$ cat src/rtl/jtag_pkg.sv
`default_nettype none
// +----------------------------------------------------------------------+
// | jtag_pkg : TAP state encodings, DR selector and opcode constants     |
// | Rev 1.0                                                              |
// +----------------------------------------------------------------------+
package jtag_pkg;

  // Standard 1149.1 state codes, so tap_state is meaningful on a debugger.
  typedef enum logic [3:0] {
    TAP_EXIT2_DR = 4'h0,
    TAP_EXIT1_DR = 4'h1,
    TAP_SHIFT_DR = 4'h2,
    TAP_PAUSE_DR = 4'h3,
    TAP_SEL_IR   = 4'h4,
    TAP_UPD_DR   = 4'h5,
    TAP_CAP_DR   = 4'h6,
    TAP_SEL_DR   = 4'h7,
    TAP_EXIT2_IR = 4'h8,
    TAP_EXIT1_IR = 4'h9,
    TAP_SHIFT_IR = 4'hA,
    TAP_PAUSE_IR = 4'hB,
    TAP_RTI      = 4'hC,
    TAP_UPD_IR   = 4'hD,
    TAP_CAP_IR   = 4'hE,
    TAP_TLR      = 4'hF
  } tap_state_e;

  typedef enum logic [1:0] {
    DR_BSR  = 2'd0,
    DR_SCAN = 2'd1,
    DR_ID   = 2'd2,
    DR_BYP  = 2'd3
  } dr_sel_e;

  localparam logic [1:0] c_OP_EXTEST  = 2'd0;
  localparam logic [1:0] c_OP_SAMPLE  = 2'd1;
  localparam logic [1:0] c_OP_INTSCAN = 2'd2;
  localparam logic [1:0] c_OP_IDCODE  = 2'd3;

endpackage : jtag_pkg
`default_nettype wire

$ cat src/rtl/jtag_tap_fsm.sv
`default_nettype none
// +----------------------------------------------------------------------+
// | jtag_tap_fsm : 16-state IEEE 1149.1 TAP controller                   |
// | Rev 1.0                                                              |
// +----------------------------------------------------------------------+
module jtag_tap_fsm
  import jtag_pkg::*;
(
  input  logic       clk,
  input  logic       TRST,
  input  logic       TMS,
  output tap_state_e state
);

  tap_state_e r_state;
  tap_state_e w_state_nxt;

  always_ff @(posedge clk) begin
    if (TRST) r_state <= TAP_TLR;
    else      r_state <= w_state_nxt;
  end

  always_comb begin
    w_state_nxt = r_state;
    case (r_state)
      TAP_TLR:      w_state_nxt = TMS ? TAP_TLR      : TAP_RTI;
      TAP_RTI:      w_state_nxt = TMS ? TAP_SEL_DR   : TAP_RTI;
      TAP_SEL_DR:   w_state_nxt = TMS ? TAP_SEL_IR   : TAP_CAP_DR;
      TAP_CAP_DR:   w_state_nxt = TMS ? TAP_EXIT1_DR : TAP_SHIFT_DR;
      TAP_SHIFT_DR: w_state_nxt = TMS ? TAP_EXIT1_DR : TAP_SHIFT_DR;
      TAP_EXIT1_DR: w_state_nxt = TMS ? TAP_UPD_DR   : TAP_PAUSE_DR;
      TAP_PAUSE_DR: w_state_nxt = TMS ? TAP_EXIT2_DR : TAP_PAUSE_DR;
      TAP_EXIT2_DR: w_state_nxt = TMS ? TAP_UPD_DR   : TAP_SHIFT_DR;
      TAP_UPD_DR:   w_state_nxt = TMS ? TAP_SEL_DR   : TAP_RTI;
      TAP_SEL_IR:   w_state_nxt = TMS ? TAP_TLR      : TAP_CAP_IR;
      TAP_CAP_IR:   w_state_nxt = TMS ? TAP_EXIT1_IR : TAP_SHIFT_IR;
      TAP_SHIFT_IR: w_state_nxt = TMS ? TAP_EXIT1_IR : TAP_SHIFT_IR;
      TAP_EXIT1_IR: w_state_nxt = TMS ? TAP_UPD_IR   : TAP_PAUSE_IR;
      TAP_PAUSE_IR: w_state_nxt = TMS ? TAP_EXIT2_IR : TAP_PAUSE_IR;
      TAP_EXIT2_IR: w_state_nxt = TMS ? TAP_UPD_IR   : TAP_SHIFT_IR;
      TAP_UPD_IR:   w_state_nxt = TMS ? TAP_SEL_DR   : TAP_RTI;
      default:      w_state_nxt = TAP_TLR;
    endcase
  end

  assign state = r_state;

endmodule : jtag_tap_fsm
`default_nettype wire

$ cat src/rtl/jtag_tap_param.sv
`default_nettype none
// +----------------------------------------------------------------------+
// | jtag_tap_param : parameterised TAP with BSR, internal scan, IDCODE   |
// | Rev 1.0                                                              |
// +----------------------------------------------------------------------+
module jtag_tap_param
  import jtag_pkg::*;
#(
  parameter int          IR_W       = 3,
  parameter int          BSR_LEN    = 150,
  parameter int          SCAN_LEN   = 43,
  parameter logic [31:0] IDCODE_VAL = 32'h1000_0001
) (
  input  logic                clk,
  input  logic                TRST,
  input  logic                TMS,
  input  logic                TDI,
  output logic                TDO,
  input  logic [BSR_LEN-1:0]  bsr_pin_in,
  output logic [BSR_LEN-1:0]  bsr_pin_out,
  output logic                bsr_oe,
  input  logic [SCAN_LEN-1:0] scan_cap,
  output logic [SCAN_LEN-1:0] scan_upd,
  output logic [3:0]          tap_state,
  output logic [IR_W-1:0]     ir_q
);

  localparam logic [IR_W-1:0] c_IR_EXTEST  = IR_W'(c_OP_EXTEST);
  localparam logic [IR_W-1:0] c_IR_SAMPLE  = IR_W'(c_OP_SAMPLE);
  localparam logic [IR_W-1:0] c_IR_INTSCAN = IR_W'(c_OP_INTSCAN);
  localparam logic [IR_W-1:0] c_IR_IDCODE  = IR_W'(c_OP_IDCODE);
  localparam logic [IR_W-1:0] c_IR_CAPTURE = IR_W'(2'b01);

  tap_state_e w_state;

  logic [IR_W-1:0]     r_ir_sh;
  logic [IR_W-1:0]     r_ir_q;
  logic                r_bsr_oe;
  logic [BSR_LEN-1:0]  r_bsr_sh;
  logic [BSR_LEN-1:0]  r_bsr_upd;
  logic [SCAN_LEN-1:0] r_scan_sh;
  logic [SCAN_LEN-1:0] r_scan_upd;
  logic [31:0]         r_id_sh;
  logic                r_byp;

  dr_sel_e w_dr_sel;
  logic    w_tdo;

  jtag_tap_fsm u_fsm (
    .clk   (clk),
    .TRST  (TRST),
    .TMS   (TMS),
    .state (w_state)
  );

  // Unassigned opcodes, including all-ones, fall through to bypass.
  always_comb begin
    w_dr_sel = DR_BYP;
    if (r_ir_q == c_IR_EXTEST || r_ir_q == c_IR_SAMPLE) w_dr_sel = DR_BSR;
    else if (r_ir_q == c_IR_INTSCAN)                    w_dr_sel = DR_SCAN;
    else if (r_ir_q == c_IR_IDCODE)                     w_dr_sel = DR_ID;
  end

  always_ff @(posedge clk) begin
    if (TRST) begin
      r_ir_sh    <= '0;
      r_ir_q     <= c_IR_IDCODE;
      r_bsr_oe   <= 1'b0;
      r_bsr_sh   <= '0;
      r_bsr_upd  <= '0;
      r_scan_sh  <= '0;
      r_scan_upd <= '0;
      r_id_sh    <= '0;
      r_byp      <= 1'b0;
    end else begin
      case (w_state)
        TAP_TLR: begin
          r_ir_q   <= c_IR_IDCODE;
          r_bsr_oe <= 1'b0;
        end
        TAP_CAP_IR:   r_ir_sh <= c_IR_CAPTURE;
        TAP_SHIFT_IR: r_ir_sh <= {TDI, r_ir_sh[IR_W-1:1]};
        TAP_UPD_IR: begin
          r_ir_q   <= r_ir_sh;
          r_bsr_oe <= (r_ir_sh == c_IR_EXTEST);
        end
        TAP_CAP_DR: begin
          case (w_dr_sel)
            DR_BSR:  r_bsr_sh  <= bsr_pin_in;
            DR_SCAN: r_scan_sh <= scan_cap;
            DR_ID:   r_id_sh   <= IDCODE_VAL;
            default: r_byp     <= 1'b0;
          endcase
        end
        TAP_SHIFT_DR: begin
          case (w_dr_sel)
            DR_BSR:  r_bsr_sh  <= {TDI, r_bsr_sh[BSR_LEN-1:1]};
            DR_SCAN: r_scan_sh <= {TDI, r_scan_sh[SCAN_LEN-1:1]};
            DR_ID:   r_id_sh   <= {TDI, r_id_sh[31:1]};
            default: r_byp     <= TDI;
          endcase
        end
        TAP_UPD_DR: begin
          if (w_dr_sel == DR_BSR)  r_bsr_upd  <= r_bsr_sh;
          if (w_dr_sel == DR_SCAN) r_scan_upd <= r_scan_sh;
        end
        default: ;
      endcase
    end
  end

  always_comb begin
    w_tdo = 1'b0;
    if (w_state == TAP_SHIFT_IR) begin
      w_tdo = r_ir_sh[0];
    end else if (w_state == TAP_SHIFT_DR) begin
      case (w_dr_sel)
        DR_BSR:  w_tdo = r_bsr_sh[0];
        DR_SCAN: w_tdo = r_scan_sh[0];
        DR_ID:   w_tdo = r_id_sh[0];
        default: w_tdo = r_byp;
      endcase
    end
  end

  assign TDO         = w_tdo;
  assign bsr_pin_out = r_bsr_upd;
  assign bsr_oe      = r_bsr_oe;
  assign scan_upd    = r_scan_upd;
  assign tap_state   = w_state;
  assign ir_q        = r_ir_q;

endmodule : jtag_tap_param
`default_nettype wire

$ cat config.mk
export PLATFORM = asap7
export DESIGN_NAME = jtag_tap_param
export DESIGN_NICKNAME = d
export VERILOG_FILES = /design/src/rtl/jtag_pkg.sv /design/src/rtl/jtag_tap_fsm.sv /design/src/rtl/jtag_tap_param.sv
export SDC_FILE = /design/constraint.sdc
export NUM_CORES = 1
export LEC_CHECK = 0
export BUFFER_PORTS_ARGS = -buffer_cell BUFx2_ASAP7_75t_R
export CORE_MARGIN = 1
export CORE_UTILIZATION = 34
export CORNER = TC
export DETAILED_ROUTE_END_ITERATION = 16
export GPL_ROUTABILITY_DRIVEN = 0
export PLACE_DENSITY = 0.62
export SYNTH_ARGS = -nofsm -noshare
export SYNTH_HDL_FRONTEND = slang
export SYNTH_HIERARCHICAL = 1
export SYNTH_MINIMUM_KEEP_SIZE = 0
export SYNTH_SLANG_ARGS = --single-unit
$ cat constraint.sdc
# times in ps, capacitances in fF
create_clock -name clk -period 275 [get_ports clk]
set_input_delay 27.5 -clock clk [delete_from_list [all_inputs] [get_ports clk]]
set_output_delay 27.5 -clock clk [all_outputs]
set_load 3 [all_outputs]
$ cat asap7_excerpts/config.mk
# Excerpt of asap7/config.mk
# The design's config.mk overrides what is set with ?=.
export DONT_USE_CELLS          = *x1p*_ASAP7* *xp*_ASAP7*
export DONT_USE_CELLS          += SDF* ICG*
export IO_PLACER_H             ?= M4
export IO_PLACER_V             ?= M5
export PLACE_DENSITY ?= 0.60
export MIN_ROUTING_LAYER       ?= M2
export MIN_CLK_ROUTING_LAYER   ?= M4
export MAX_ROUTING_LAYER       ?= M7
$ cat asap7_excerpts/tech.lef
# Excerpt of asap7/lef/asap7_tech_1x_201209.lef
LAYER M1
  TYPE ROUTING ;
  DIRECTION VERTICAL ;
  PITCH 0.036 ;
  WIDTH 0.018 ;
END M1
LAYER M2
  TYPE ROUTING ;
  DIRECTION HORIZONTAL ;
  WIDTH 0.018 ;
  PITCH 0.045 0.036 ;
END M2
LAYER M3
  TYPE ROUTING ;
  DIRECTION VERTICAL ;
  PITCH 0.036 ;
  WIDTH 0.018 ;
END M3
LAYER M4
  TYPE ROUTING ;
  DIRECTION HORIZONTAL ;
  PITCH 0.048 ;
  WIDTH 0.024 ;
END M4
LAYER M5
  TYPE ROUTING ;
  DIRECTION VERTICAL ;
  PITCH 0.048 ;
  WIDTH 0.024 ;
END M5
LAYER M6
  TYPE ROUTING ;
  DIRECTION HORIZONTAL ;
  PITCH 0.064 ;
  WIDTH 0.032 ;
END M6
LAYER M7
  TYPE ROUTING ;
  DIRECTION VERTICAL ;
  PITCH 0.064 ;
  WIDTH 0.032 ;
  TYPE ROUTING ;
  DIRECTION VERTICAL ;
END M7
# Excerpt of asap7/lef/asap7sc7p5t_28_R_1x_220121a.lef
SITE asap7sc7p5t
  CLASS CORE ;
  SIZE 0.054 BY 0.270 ;
END asap7sc7p5t
$ cat asap7_excerpts/setRC.tcl
# Excerpt of asap7/setRC.tcl
# Resistance in kohm and capacitance in fF, per um of wire. Final timing uses extracted values instead.
set_layer_rc -layer M2 -resistance 4.62311E-02 -capacitance 1.84542E-01
set_layer_rc -layer M3 -resistance 3.63251E-02 -capacitance 1.53955E-01
set_layer_rc -layer M4 -resistance 2.03083E-02 -capacitance 1.89434E-01
set_layer_rc -layer M5 -resistance 1.93005E-02 -capacitance 1.71593E-01
set_layer_rc -layer M6 -resistance 1.18619E-02 -capacitance 1.76146E-01
set_layer_rc -layer M7 -resistance 1.25311E-02 -capacitance 1.47030E-01
set_wire_rc -signal -resistance 3.23151E-02 -capacitance 1.73323E-01
set_wire_rc -clock -resistance 5.13971E-02 -capacitance 1.44549E-01
$ cat asap7_excerpts/cells.lib
/* Parts of the Liberty data used for synthesis and timing (excerpt, values as in the source).
   Cells: for some kinds of gate, the type with the most total area after synthesis of the first
   run. Some cells of the worst setup path after synthesis of the first run are included. Some of
   that path's arcs have their delay table, with only the index points near the path's slews and
   loads. Further tables are examples, with their first few index points only. All files have the
   units and conditions of the first. Everything else is left out. */
/* asap7/lib/NLDM/asap7sc7p5t_AO_RVT_TT_nldm_211120.lib.gz */
library (asap7sc7p5t_AO_RVT_TT_nldm_211120) {
  delay_model : table_lookup;
  capacitive_load_unit (1,ff);
  leakage_power_unit : "1pW";
  time_unit : "1ps";
  voltage_unit : "1V";
  nom_temperature : 25;
  nom_voltage : 0.7;
  operating_conditions (PVT_0P7V_25C) {
    process : 1;
    temperature : 25;
    voltage : 0.7;
  }
  cell (AO22x2_ASAP7_75t_R) {
    area : 0.1458;
    leakage_power () {
      value : 189.949;
    }
    pin (Y) {
      direction : output;
      function : "(A1 * A2) + (B1 * B2)";
    }
    pin (A1) {
      direction : input;
      capacitance : 0.510194;
    }
    pin (A2) {
      direction : input;
      capacitance : 0.558678;
    }
    pin (B1) {
      direction : input;
      capacitance : 0.546109;
    }
    pin (B2) {
      direction : input;
      capacitance : 0.584891;
    }
  }
}
/* asap7/lib/NLDM/asap7sc7p5t_INVBUF_RVT_TT_nldm_220122.lib.gz */
library (asap7sc7p5t_INVBUF_RVT_TT_nldm_211120) {
  lu_table_template (delay_template_7x7_x1) {
    variable_1 : input_net_transition;
    variable_2 : total_output_net_capacitance;
  }
  cell (BUFx2_ASAP7_75t_R) {
    area : 0.0729;
    pin (Y) {
      direction : output;
      function : "A";
      timing () {
        related_pin : "A";
        timing_sense : positive_unate;
        timing_type : combinational;
        cell_fall (delay_template_7x7_x1) {
          index_1 ("20, 40");
          index_2 ("2.88, 5.76");
          values ( \
            "26.8191, 32.0155", \
            "33.4216, 38.7057" \
          );
        }
      }
    }
    pin (A) {
      direction : input;
      capacitance : 0.534279;
    }
  }
  cell (INVx1_ASAP7_75t_R) {
    area : 0.04374;
    leakage_power () {
      value : 51.1588;
    }
    pin (Y) {
      direction : output;
      function : "!A";
      timing () {
        related_pin : "A";
        timing_sense : negative_unate;
        timing_type : combinational;
        cell_fall (delay_template_7x7_x1) {
          index_1 ("20, 40");
          index_2 ("2.88, 5.76, 11.52");
          values ( \
            "18.4017, 27.697, 46.399", \
            "24.5832, 35.049, 53.655" \
          );
        }
      }
    }
    pin (A) {
      direction : input;
      capacitance : 0.619928;
    }
  }
}
/* asap7/lib/NLDM/asap7sc7p5t_OA_RVT_TT_nldm_211120.lib.gz */
library (asap7sc7p5t_OA_RVT_TT_nldm_211120) {
  power_lut_template (power_template_7x7_x1) {
    variable_1 : input_transition_time;
    variable_2 : total_output_net_capacitance;
  }
  cell (OA22x2_ASAP7_75t_R) {
    area : 0.1458;
    leakage_power () {
      value : 190.833;
    }
    pin (Y) {
      direction : output;
      function : "(A1 * B1) + (A1 * B2) + (A2 * B1) + (A2 * B2)";
      internal_power () {
        related_pin : "B2";
        when : "(!A1 * A2 * !B1)";
        rise_power (power_template_7x7_x1) {
          index_1 ("5, 10");
          index_2 ("1.44, 2.88, 5.76");
          values ( \
            "0.167214, 0.175351, 0.183737", \
            "0.16386, 0.17169, 0.180219" \
          );
        }
      }
    }
    pin (A1) {
      direction : input;
      capacitance : 0.547235;
    }
    pin (A2) {
      direction : input;
      capacitance : 0.585863;
    }
    pin (B1) {
      direction : input;
      capacitance : 0.500152;
    }
    pin (B2) {
      direction : input;
      capacitance : 0.554659;
    }
  }
}
/* asap7/lib/NLDM/asap7sc7p5t_SEQ_RVT_TT_nldm_220123.lib */
library (asap7sc7p5t_SEQ_RVT_TT_nldm_220123) {
  lu_table_template (delay_template_7x7) {
    variable_1 : input_net_transition;
    variable_2 : total_output_net_capacitance;
  }
  power_lut_template (passive_power_template_7x1) {
    variable_1 : input_transition_time;
  }
  cell (DFFHQNx1_ASAP7_75t_R) {
    area : 0.2916;
    leakage_power () {
      value : 229.737;
    }
    pin (QN) {
      direction : output;
      function : "IQN";
      timing () {
        related_pin : "CLK";
        timing_sense : non_unate;
        timing_type : rising_edge;
        cell_rise (delay_template_7x7) {
          index_1 ("5, 10");
          index_2 ("1.44, 2.88");
          values ( \
            "51.7585, 59.6949", \
            "53.4897, 61.4278" \
          );
        }
      }
    }
    pin (CLK) {
      direction : input;
      capacitance : 0.474736;
      internal_power () {
        when : "(!D * !QN)";
        fall_power (passive_power_template_7x1) {
          index_1 ("5, 10, 20");
          values ( \
            "0.573837, 0.570405, 0.564506" \
          );
        }
      }
    }
    pin (D) {
      direction : input;
      capacitance : 0.558822;
    }
    ff (IQN,IQNN) {
      clocked_on : "CLK";
      next_state : "!D";
    }
  }
}
/* asap7/lib/NLDM/asap7sc7p5t_SIMPLE_RVT_TT_nldm_211120.lib.gz */
library (asap7sc7p5t_SIMPLE_RVT_TT_nldm_211120) {
  lu_table_template (delay_template_7x7_x1) {
    variable_1 : input_net_transition;
    variable_2 : total_output_net_capacitance;
  }
  cell (NAND2x1_ASAP7_75t_R) {
    area : 0.08748;
    leakage_power () {
      value : 91.2355;
    }
    pin (Y) {
      direction : output;
      function : "(!A) + (!B)";
    }
    pin (A) {
      direction : input;
      capacitance : 0.990183;
    }
    pin (B) {
      direction : input;
      capacitance : 0.990331;
    }
  }
  cell (OR5x1_ASAP7_75t_R) {
    area : 0.11664;
    pin (Y) {
      direction : output;
      function : "(A) + (B) + (C) + (D) + (E)";
      timing () {
        related_pin : "D";
        timing_sense : positive_unate;
        timing_type : combinational;
        cell_fall (delay_template_7x7_x1) {
          index_1 ("20, 40, 80");
          index_2 ("0.72, 1.44");
          values ( \
            "47.8468, 52.3726", \
            "51.3961, 55.9351", \
            "56.8545, 61.5112" \
          );
        }
      }
    }
    pin (A) {
      direction : input;
      capacitance : 0.516661;
    }
    pin (B) {
      direction : input;
      capacitance : 0.469667;
    }
    pin (C) {
      direction : input;
      capacitance : 0.468006;
    }
    pin (D) {
      direction : input;
      capacitance : 0.468636;
    }
    pin (E) {
      direction : input;
      capacitance : 0.505944;
    }
  }
}
== Word-level counts from Yosys, hierarchy flattened ==
Cells that the tools add are included.

* Register bits after elaboration: 430
* Bits in latches: 0
* RAM bits: 0
* Bits in read-only memories: 0
* Input port bits: 197
* Output and inout bits: 202
* Logic and storage cells: 90
* Memories: 0

* Add/sub/neg operators: 0
* Multiply operators: 0
* Div/mod/pow operators: 0
* $lt $le $gt $ge: 0
* Eq/ne operators: 28
* Shift operators: 0
* Muxes and demuxes: 34
* Bitwise gates (word level): 0
* Reduce and logical (&&, ||, !) cells: 18

{| class="wikitable"
|+ Operators with widths
! kind !! number
|-
| 150-bit two-way mux || 2
|-
| 150-bit one-hot mux with 2 select lines || 1
|-
| 43-bit two-way mux || 2
|-
| 43-bit one-hot mux with 2 select lines || 1
|-
| 32-bit two-way mux || 2
|-
| 32-bit one-hot mux with 2 select lines || 1
|-
| 4-bit one-hot mux with 12 select lines || 1
|-
| 4-bit equality test, second input constant || 8
|-
| 4-bit by 3-bit equality test with 1-bit output, second input constant || 4
|-
| 2-bit two-way mux || 8
|-
| 2-bit inequality test, second input constant || 7
|-
| 3-bit two-way mux || 4
|-
| 3-bit one-hot mux with 2 select lines || 2
|-
| 3-bit AND reduction || 4
|-
| 4-bit by 2-bit equality test with 1-bit output, second input constant || 2
|-
| 3-bit by 2-bit equality test with 1-bit output, second input constant || 2
|-
| 3-bit logical NOT || 2
|-
| 1-bit two-way mux || 6
|-
| 2-bit nonzero test || 3
|-
| 3-bit OR reduction || 2
|-
| 4-bit by 1-bit equality test with 1-bit output, second input constant || 1
|-
| 4-bit logical NOT || 1
|-
| 4-bit two-way mux || 1
|-
| 1-bit one-hot mux with 2 select lines || 2
|-
| 9 further kinds || 11
|}

== Depth between registers and ports, before layout ==
Gate-level depths: netlist of the first run.

* Depth in word-level cells: 8
* Mapped depth: 8
* Mapped depth without buffers: 5

== By module ==
The synthesis of the first run kept the hierarchy.

{| class="wikitable"
|+ By module, submodules not included
! module !! times used !! cells an instance !! area each (µm²) !! sequential area each (µm²)
|-
| jtag_tap_param || 1 || 1968 || 270.911 || 124.222
|-
| jtag_tap_fsm || 1 || 27 || 3.178 || 1.166
|}

== Least setup slack after synthesis of the first run ==
OpenSTA, ideal clock, no wires.

* Kind: flip-flop to flip-flop
* Start: register u_fsm.r_state[0], in the netlist u_fsm/state[0]
* End: register r_id_sh[31]
* Setup time: 21.3 ps
* Data arrival time: 273.5 ps
* Required time: 253.7 ps
* Slack: -19.8 ps
* Stages on the path, launching flop included: 7
* Path buffers: 2
* Clock period less this slack: 294.8 ps
* Cell sequence: DFFHQNx1 > INVx1 > BUFx3 > OR4x1 > BUFx2 > OR5x1 > OAI21x1

* Longest elaborated chain between the ends: 3
* Elaborated cells between the ends (all ways): 7
* Those cells by class: eq/ne: 4; mux: 1; reduce/logical: 2

{| class="wikitable"
|+ RTL lines
! item !! RTL line !! source
|-
| from (decl) || jtag_tap_fsm.sv:15 || <nowiki>tap_state_e r_state;</nowiki>
|-
| from (signal assigned) || jtag_tap_fsm.sv:20 || <nowiki>else r_state <= w_state_nxt;</nowiki>
|-
| 4-bit by 3-bit equality test with 1-bit output / 4-bit by 2-bit equality test with 1-bit output (equally long branches) || jtag_tap_param.sv:76 || <nowiki>case (w_state)</nowiki>
|-
| 2-bit inequality test (no line), or another cell as far along || - ||
|-
| 3-bit AND reduction (no line) || - ||
|-
| to (signal assigned) || jtag_tap_param.sv:99 || <nowiki>DR_ID: r_id_sh <= {TDI, r_id_sh[31:1]};</nowiki>
|-
| to (decl) || jtag_tap_param.sv:43 || <nowiki>logic [31:0] r_id_sh;</nowiki>
|}

Parallel ways exist; a longest one is shown, timed or not.
A chain may end at the register's enable or synchronous reset.

== Worst setup path in the final report of the first run ==
* Start: register u_fsm.r_state[2], in the netlist u_fsm/state[2]
* End: register r_scan_upd[33], in the netlist scan_upd[33]

* Longest elaborated chain between the ends: 2

{| class="wikitable"
|+ RTL lines
! item !! RTL line !! source
|-
| 4-bit by 3-bit equality test with 1-bit output || jtag_tap_param.sv:76 ||
|-
| 2-bit AND reduction (no line) || - ||
|-
| to (signal assigned) || jtag_tap_param.sv:105 || <nowiki>if (w_dr_sel == DR_SCAN) r_scan_upd <= r_scan_sh;</nowiki>
|-
| to (decl) || jtag_tap_param.sv:42 || <nowiki>logic [SCAN_LEN-1:0] r_scan_upd;</nowiki>
|}

Every way passes these cells.

== Use of the excerpt's cells after synthesis of the first run ==
{| class="wikitable"
|+ Cells by type
! cell !! number !! area of all instances (µm²)
|-
| DFFHQNx1 || 430 || 125.388
|-
| OA22x2 || 190 || 27.702
|-
| AO22x2 || 149 || 21.724
|-
| INVx1 || 406 || 17.758
|-
| NAND2x1 || 202 || 17.671
|-
| BUFx2 || 102 || 7.436
|-
| OR5x1 || 32 || 3.732
|-
| other types (28) || 484 || 52.678
|-
| total || 1995 || 274.089
|}

== Cell delays on the worst setup path before layout of the first run ==
OpenSTA, ideal clock, no wires.

* Kind: flip-flop to flip-flop
* Clock arrival at the launching flip-flop: 0.0 ps

{| class="wikitable"
|+ Arcs
! cell !! arc !! edges !! input transition (ps) !! load capacitance (fF) !! arc delay (ps)
|-
| DFFHQNx1 || CLK -> QN || rise -> rise || 0.0 || 2.68 || 56.9
|-
| INVx1 || A -> Y || rise -> fall || 35.5 || 5.65 || 33.0
|-
| BUFx3 || A -> Y || fall -> fall || 43.1 || 5.98 || 35.4
|-
| OR4x1 || C -> Y || fall -> fall || 18.8 || 3.70 || 52.6
|-
| BUFx2 || A -> Y || fall -> fall || 33.9 || 4.69 || 34.7
|-
| OR5x1 || D -> Y || fall -> fall || 20.7 || 1.25 || 51.3
|-
| OAI21x1 || B -> Y || fall -> rise || 20.2 || 0.56 || 9.6
|}

* Data arrival time: 273.5 ps
* Required time: 253.7 ps
* Slack: -19.8 ps

==> summary.txt, run 1 <==
Drt wl/cell - 2.375 um
Netlist Area Pre-Place - 274.1 um^2
CTS clk-pin slew, worst paths - 20 ps
Tmin final - 335.6 ps
Top cell type's share of synthesized area - 0.4575
Routed vias - 22155
Static leakage - 417.5 nW
Total wire length - 7456 um
Synth warn - 33
DR iter-0 viols - 623
Critical path class - register to register
Internal - 2.875 mW
I/O pin count - 399
Total global-route track usage - 0.08896
Commonest cells after routing, fill and taps aside - BUFx2, DFFHQNx1, INVx1
Longest Clk Path Bufs - 3
CTS tree - built
Avg Synthesized Cell Area - 0.1374 um^2
Ant. Diodes - 0
Detail Route Antenna Nets - 0
Clock Latency Late Sink - 99 ps
Largest net degree at the start of global routing - 118
Setup Skew - 11.31 ps
Die height - 30.39 um
Final Net Count - 3059
Commonest non-fill, non-tap cell in the layout - BUFx2
Row count - 104
Switching Share - 0.2302
Clk network pwr share - 0.369
DRC viols - 0
Outcome - finished, violations left
Post-Layout Cell Count - 3139
H-tree levels - 1
Worst Path Required - 354 ps
Hpwl dp - 4801 um
Seq/Total Area, Yosys - 0.4575
Share of cells above drive strength 1 - 0.5810
Largest area contributor in the netlist - DFFHQNx1
Final-report max-slew violation count - 0
Measured slew at the worst slew-check pin - 185.3 ps
Pwr Density - 10130 mW/mm^2
Critical Path End Type - register
Comb pwr share - 0.128
Area of the core - 796.1 um^2
Netlist cell types - 35
Fill cells - 3629
Synth top area cells - DFFHQNx1, OA22x2, OA211x2
Seq cells post-synth - 430
Worst setup margin - -60.56 ps
Total CTS buffers - 25
RSZ-0062 raised after global routing - yes
Crit path DAT - 415 ps
Initial Utilization - 0.3443
Chip Width - 30.39 um
Net count after synthesis - 2192
Mapped Cells - 1995
CP Max Fanout - 11
Root Buffer Master - BUFx8
Vias in the first global route - 20149
DR pass1 iterations - 4
Hold Fails Final Rpt - 0
Final period util - 1.220
GR Overflow Total - 0
Slew margin rel. - 0.4211
I/O Buffers - 398
Sw power - 859.6 uW
Via/cell ratio - 7.058
Startpoint class of the critical path - register
Cells after DPL - 2568
First-pass GRT wire length - 10800 um
Seq pwr share - 0.502
F_max - 2980 MHz
Total power - 3.735 mW
Area Overhead vs Synth - 34.53%
Max_cap viols - 0
Failing checks - setup timing
Post-place setup slack - -2.302 ps
Hold WC Path Type - input port to register
Clock Sinks - 430
# setup viols final - 419
Maximum vdd drop - 4.908 mV
Die footprint - 923.7 um^2
what timing repair did:
| item | 4_1_cts | 5_1_grt |
|---|---|---|
| pin swaps | 6 | 28 |
| endpoints found under the hold margin | 200 | 0 |
| endpoints found under the setup margin | 184 | 420 |
| cloned | 20 | 40 |
| hold buffers | 422 | 0 |
| resized for setup | 84 | 155 |
| setup buffers | 22 | 27 |
power groups by stage:
stage	Sequential [mW]	Combinational, mW	Clock, mW
after floorplan	1.94	0.244	0
after global placement	1.94	0.335	0
after detailed placement	1.94	0.337	0
after CTS	1.88	0.458	1.39
after global routing	1.87	0.498	1.44
final	1.88	0.480	1.38
cells in the mapped netlist:
cell type	count
OR3x1	6
BUFx2	102
AO32x1	2
BUFx12f	7
INVx3	1
OA211x2	199
NOR2x2	2
AO21x1	59
AO221x2	1
AND5x1	2
OA21x2	3
AND2x4	1
AND2x2	7
BUFx6f	28
NAND3x1	1
OAI21x1	31
OR4x1	6
AO221x1	1
OR4x2	1
NAND2x1	202
BUFx3	37
OR2x2	31
DFFHQNx1	430
INVx2	2
NOR2x1	3
AO22x2	149
INVx1	406
AOI22x1	1
OA22x2	190
OR5x1	32
BUFx4f	3
INVx4	1
AND3x1	46
AOI21x1	1
AND4x1	1
logic make-up after synthesis:
| group | share of synthesized area |
|---|---|
| AOI/OAI and AO/OA | 0.3011 |
| DFF | 0.4575 |
| and+or+nand+nor | 0.1138 |
| buffers and inverters | 0.1276 |
worst max-delay path, stage by stage, from the launching register on:
cell and delay [ps]:
DFFHQNx1 63, INVx3 15, BUFx3 20, BUFx6f 15, BUFx6f 16, NAND2x2 9, OR5x1 63, BUFx6f 34
BUFx4f 31, NAND2x1 12, OA211x2 27
flip-flops by register name (all words and copies together) (netlist names), 3 cells and up:
signal,count
bsr_pin_out,150
ir_q,3
u_fsm/state,4
r_ir_sh,3
scan_upd,43
r_bsr_sh,150
r_scan_sh,43
r_id_sh,32
path summary, 6_finish.rpt:
| kind | slack [ps] | endpoint | startpoint | cells after the start |
|---|---|---|---|---|
| worst min register to register | 61 | r_id_sh[7] | r_id_sh[8] | 2 |
| worst max-delay path | -61 | scan_upd[33] | u_fsm/state[2] | 10 |
| worst max register to register | -61 | scan_upd[33] | u_fsm/state[2] | 10 |
| worst min-delay path | 6 | r_scan_sh[14] | scan_cap[14] | 5 |
metrics by stage:
stage | hold slack [ps] | util | cell area [um^2] | TNS, ps
after global routing | 0.4013 | 0.4632 | 368.7 | -21069
after CTS | 0.1101 | 0.4456 | 354.7 | -6384
after detailed placement | 61.68 | 0.3842 | 305.9 | -13.37
final | 6.097 | 0.4632 | 368.7 | -17639
after floorplan | 30.07 | - | 274.6 | -43.65
after global placement | 61.00 | 0.3842 | 305.9 | 0
per-layer routing:
layer | vias up | GRT usage | routed length [um]
M4 | 319 | 0.02042 | 720
M5 | 0 | 0.02675 | 342
M2 | 11833 | 0.2077 | 2869
M1 | 8501 | - | -
M3 | 1502 | 0.1784 | 3524
M6 | 0 | 0 | 0
M7 | - | 0 | 0
cell type report:
cell class / instances / area, um^2 / area share
sequential: 430 / 125.4 / 0.3401
multi-input combinational: 978 / 114.8 / 0.3113
timing repair buffer: 1017 / 92.83 / 0.2518
inverter: 410 / 18.21 / 0.04939
clock buffer: 40 / 9.652 / 0.02618
tap: 261 / 7.611 / 0.02064
clock inverter: 3 / 0.2479 / 0.0006722
(Power assumes the default switching activity.)
==> inputs of run 2 (changes only) <==
Settings changed: HOLD_SLACK_MARGIN set to 12.0.
==> summary.txt, run 2 (synthesis results as in run 1) <==
Hold Fails Final Rpt - 0
I/O Buffers - 398
Outcome - finished, violations left
Max_cap viols - 0
CTS clk-pin slew, worst paths - 16 ps
Fin area - 373.6 um^2
DRC viols - 0
Setup_tns - -14410 ps
Area Overhead vs Synth - 36.30%
Total global-route track usage - 0.09097
Fill cells - 3516
First-pass GRT wire length - 11040 um
Tmin final - 334.3 ps
Pwr Density - 10080 mW/mm^2
RSZ-0062 raised after global routing - yes
GR Overflow Total - 0
Area of the multi-input gates - 114.8 um^2
Ant. Diodes - 0
DR iter-0 viols - 645
# setup viols final - 417
Post-DP Area - 305.9 um^2
Worst Path Required - 354 ps
Largest net degree at the start of global routing - 118
Wire length on M2 - 2887 um
Routed vias - 22665
CP Max Fanout - 9
Drt wl/cell - 2.315 um
Startpoint class of the critical path - register
Via/cell ratio - 6.935
Critical Path End Type - register
H-tree levels - 1
Root Buffer Master - BUFx8
Total CTS buffers - 25
CTS tree - built
M3 WL - 3630 um
Row count - 104
Measured slew at the worst slew-check pin - 184.2 ps
M4 wire length - 677 um
Detail Route Antenna Nets - 0
Maximum vdd drop - 5.303 mV
Post-place setup slack - -2.302 ps
Hpwl dp - 4801 um
Storage element area - 125.4 um^2
Die footprint - 923.7 um^2
Total wire length - 7567 um
Hold WC Path Type - input port to register
Initial Utilization - 0.3443
Share of cells above drive strength 1 - 0.5989
Critical path class - register to register
I/O pin count - 399
Vias in the first global route - 20703
Setup Skew - 9.843 ps
Final Net Count - 3188
Crit path DAT - 414 ps
Worst setup margin - -59.34 ps
F_max - 2991 MHz
Die height - 30.39 um
Failing checks - setup timing
Clock Latency Late Sink - 97 ps
Final-report max-slew violation count - 0
Longest Clk Path Bufs - 3
Commonest non-fill, non-tap cell in the layout - BUFx2
Static leakage - 407.6 nW
Area of the core - 796.1 um^2
Final period util - 1.216
Clock Sinks - 430
DR pass1 iterations - 4
Slew margin rel. - 0.4245
Commonest cells after routing, fill and taps aside - BUFx2, DFFHQNx1, INVx1
Final core utilization - 0.4693
Chip Width - 30.39 um
[run 2: cell count changes in the layout (fill, tap and decap cells not counted), moves of 4 or more]
cell and change:
BUFx3 -4, BUFx6f -14, BUFx2 +166, BUFx12f -19
[run 2: layer usage]
metal	up-vias	part of all wire	track usage
M3	1494	0.48	0.1835
M6	0	0	0
M5	0	0.049	0.02904
M2	12084	0.38	0.2115
M4	328	0.089	0.01881
M7	-	0	0
M1	8759	-	-
[run 2: cell type report]
type,count,share of cell area
clock buffers,40,0.02584
flip-flops and latches,430,0.3356
multi-input cells,978,0.3074
well taps,261,0.02037
clock inverters,3,0.0006635
repair buffers,1146,0.2614
inverters,410,0.04871
[run 2: final timing paths]
path	slack, ps	to	startpoint	cells past startpoint
setup / recovery	-59	bsr_pin_out[75]	u_fsm/state[2]	10
hold / removal	16	r_scan_sh[42]	TDI	4
setup reg to reg	-59	bsr_pin_out[75]	u_fsm/state[2]	10
hold reg to reg	61	r_id_sh[7]	r_id_sh[8]	2
[run 2: repair_timing]
| action | in CTS | in global routing |
|---|---|---|
| gates cloned | 20 | 20 |
| setup buffers | 22 | 9 |
| gates resized for setup | 84 | 69 |
| hold endpoints to repair | 204 | 56 |
| pin swaps | 6 | 6 |
| setup endpoints to repair | 184 | 420 |
| hold buffers | 531 | 56 |
[run 2: where the power goes]
group          internal [mW]  total, mW  switching, mW
clock network          0.728       1.38          0.649
registers               1.87       1.88        0.00702
logic                  0.300      0.512          0.212
total                   2.90       3.77          0.868
[run 2: stage by stage]
| step | power (mW) | cells | hold WS (ps) |
|---|---|---|---|
| final | 3.766 | 3268 | 15.93 |
| after global routing | 3.846 | 3268 | 11.71 |
| after CTS | 3.758 | 3184 | 4.919 |
| after detailed placement | 2.279 | 2568 | 61.68 |
| after global placement | 2.277 | 2568 | 61.00 |
| after floorplan | 2.187 | 1995 | 30.07 |
[run 2: critical path, stage by stage (launching register included)]
cell	delay, ps
DFFHQNx1	62
INVx3	15
BUFx3	19
BUFx6f	15
BUFx6f	15
NAND2x1	11
OR4x2	66
BUFx12f	34
BUFx12f	25
NAND2x2	13
OA211x2	28
==> inputs of run 3 (changes only) <==
Settings changed: CTS_BUF_LIST set to BUFx4_ASAP7_75t_R BUFx8_ASAP7_75t_R BUFx16f_ASAP7_75t_R.
==> summary.txt, run 3 (synthesis results as in run 1) <==
Longest Clk Path Bufs - 3
# setup viols final - 421
Chip Width - 30.39 um
Static leakage - 419.1 nW
Detail Route Antenna Nets - 0
DR pass1 iterations - 4
RSZ-0062 raised after global routing - yes
GR Overflow Total - 0
Die height - 30.39 um
Initial Utilization - 0.3443
Critical Path End Type - register
Final core utilization - 0.4747
Measured slew at the worst slew-check pin - 179.5 ps
DR iter-0 viols - 635
Setup_tns - -16039 ps
First-pass GRT wire length - 11130 um
Largest net degree at the start of global routing - 118
Top delay family on crit path - buffers and inverters
Worst setup margin - -60.68 ps
H-tree levels - 1
Total CTS buffers - 25
CP Max Fanout - 7
Failing checks - setup timing
Tmin final - 335.7 ps
CP bufs+invs - 7
Drt wl/cell - 2.324 um
Hold WC Path Type - input port to register
WHS - 17.35 ps
Crit-path cells - INVx3 > BUFx3 > BUFx6f > BUFx6f > NAND2x1 > OR4x2 > BUFx6f > BUFx6f > BUFx12f > NAND2x1 > OA211x2
Final-report max-slew violation count - 0
Startpoint class of the critical path - register
Root Buffer Master - BUFx8
F_max - 2979 MHz
Setup slack, reg-to-reg - -61 ps
Die footprint - 923.7 um^2
Maximum vdd drop - 5.128 mV
Slew margin rel. - 0.4392
Area of the core - 796.1 um^2
Ant. Diodes - 0
Setup Skew - 10.37 ps
Worst Path Required - 355 ps
Crit-path max cell delay - 62 ps
Vias in the first global route - 20792
Hpwl dp - 4801 um
Total power - 3.744 mW
Final period util - 1.221
Clock Sinks - 430
Critical path class - register to register
Commonest cells after routing, fill and taps aside - BUFx2, DFFHQNx1, INVx1
CP max-delay cell - DFFHQNx1
Routed vias - 22906
Outcome - finished, violations left
I/O pin count - 399
Hold Fails Final Rpt - 0
Area Overhead vs Synth - 37.87%
Total wire length - 7657 um
Crit-path most repeated cell - BUFx6f
Via/cell ratio - 6.952
Max_cap viols - 0
CTS tree - built
Share of cells above drive strength 1 - 0.6022
Commonest non-fill, non-tap cell in the layout - BUFx2
I/O Buffers - 398
DRC viols - 0
Crit path DAT - 416 ps
Pwr Density - 9907 mW/mm^2
Total global-route track usage - 0.09175
Final Net Count - 3215
Clock Latency Late Sink - 98 ps
CTS clk-pin slew, worst paths - 17 ps
Row count - 104
## run 3: timing repair
item,CTS,global route
setup buffers,28,23
gates cloned,25,23
hold buffers,533,55
pin swaps,31,7
setup endpoints to repair,175,422
endpoints found under the hold margin,204,54
resized for setup,105,73
## run 3: final timing paths
kind                        from          endpoint  cells past startpoint
hold reg to reg       r_id_sh[8]        r_id_sh[7]                      2
setup / recovery  u_fsm/state[2]   bsr_pin_out[42]                     11
hold / removal              TRST  bsr_pin_out[148]                      4
setup reg to reg  u_fsm/state[2]   bsr_pin_out[42]                     11
## run 3: cell type report
type	count	area, um^2
Fill cell	3490	418.2
Sequential cell	430	125.4
Multi-Input combinational cell	978	114.8
Timing Repair Buffer	1173	102.4
Inverter	410	18.21
Clock buffer	36	9.069
Tap cell	261	7.611
Clock inverter	7	0.4811
## run 3: routing by layer
metal / share of wire / track usage / wire length [um] / up-vias
M4: 0.092 / 0.01947 / 704 / 331
M6: 0 / 0 / 0 / 0
M5: 0.049 / 0.02878 / 376 / 0
M3: 0.48 / 0.1853 / 3670 / 1532
M7: 0 / 0 / 0 / -
M1: - / - / - / 8813
M2: 0.38 / 0.2131 / 2906 / 12230
## run 3: through the flow
step	instance area, um^2	setup slack (ps)	instances
final	377.9	-60.68	3295
after global routing	377.9	-68.56	3295
after CTS	364.7	-61.30	3196
after detailed placement	305.9	-2.302	2568
after global placement	305.9	0.6766	2568
after floorplan	274.6	-0.9107	1995
## run 3: worst register-to-register path, stage by stage, from the launching register on
cell and delay, ps:
DFFHQNx1 62, INVx3 16, BUFx3 20, BUFx6f 15, BUFx6f 15, NAND2x1 11, OR4x2 60, BUFx6f 35
BUFx6f 26, BUFx12f 18, NAND2x1 11, OA211x2 29
## run 3: where the power goes
| group | internal [mW] | switching, mW | leakage, nW | total [mW] |
|---|---|---|---|---|
| registers | 1.87 | 0.00706 | 94.0 | 1.88 |
| clock network | 0.693 | 0.651 | 14.4 | 1.34 |
| logic | 0.308 | 0.215 | 311 | 0.523 |
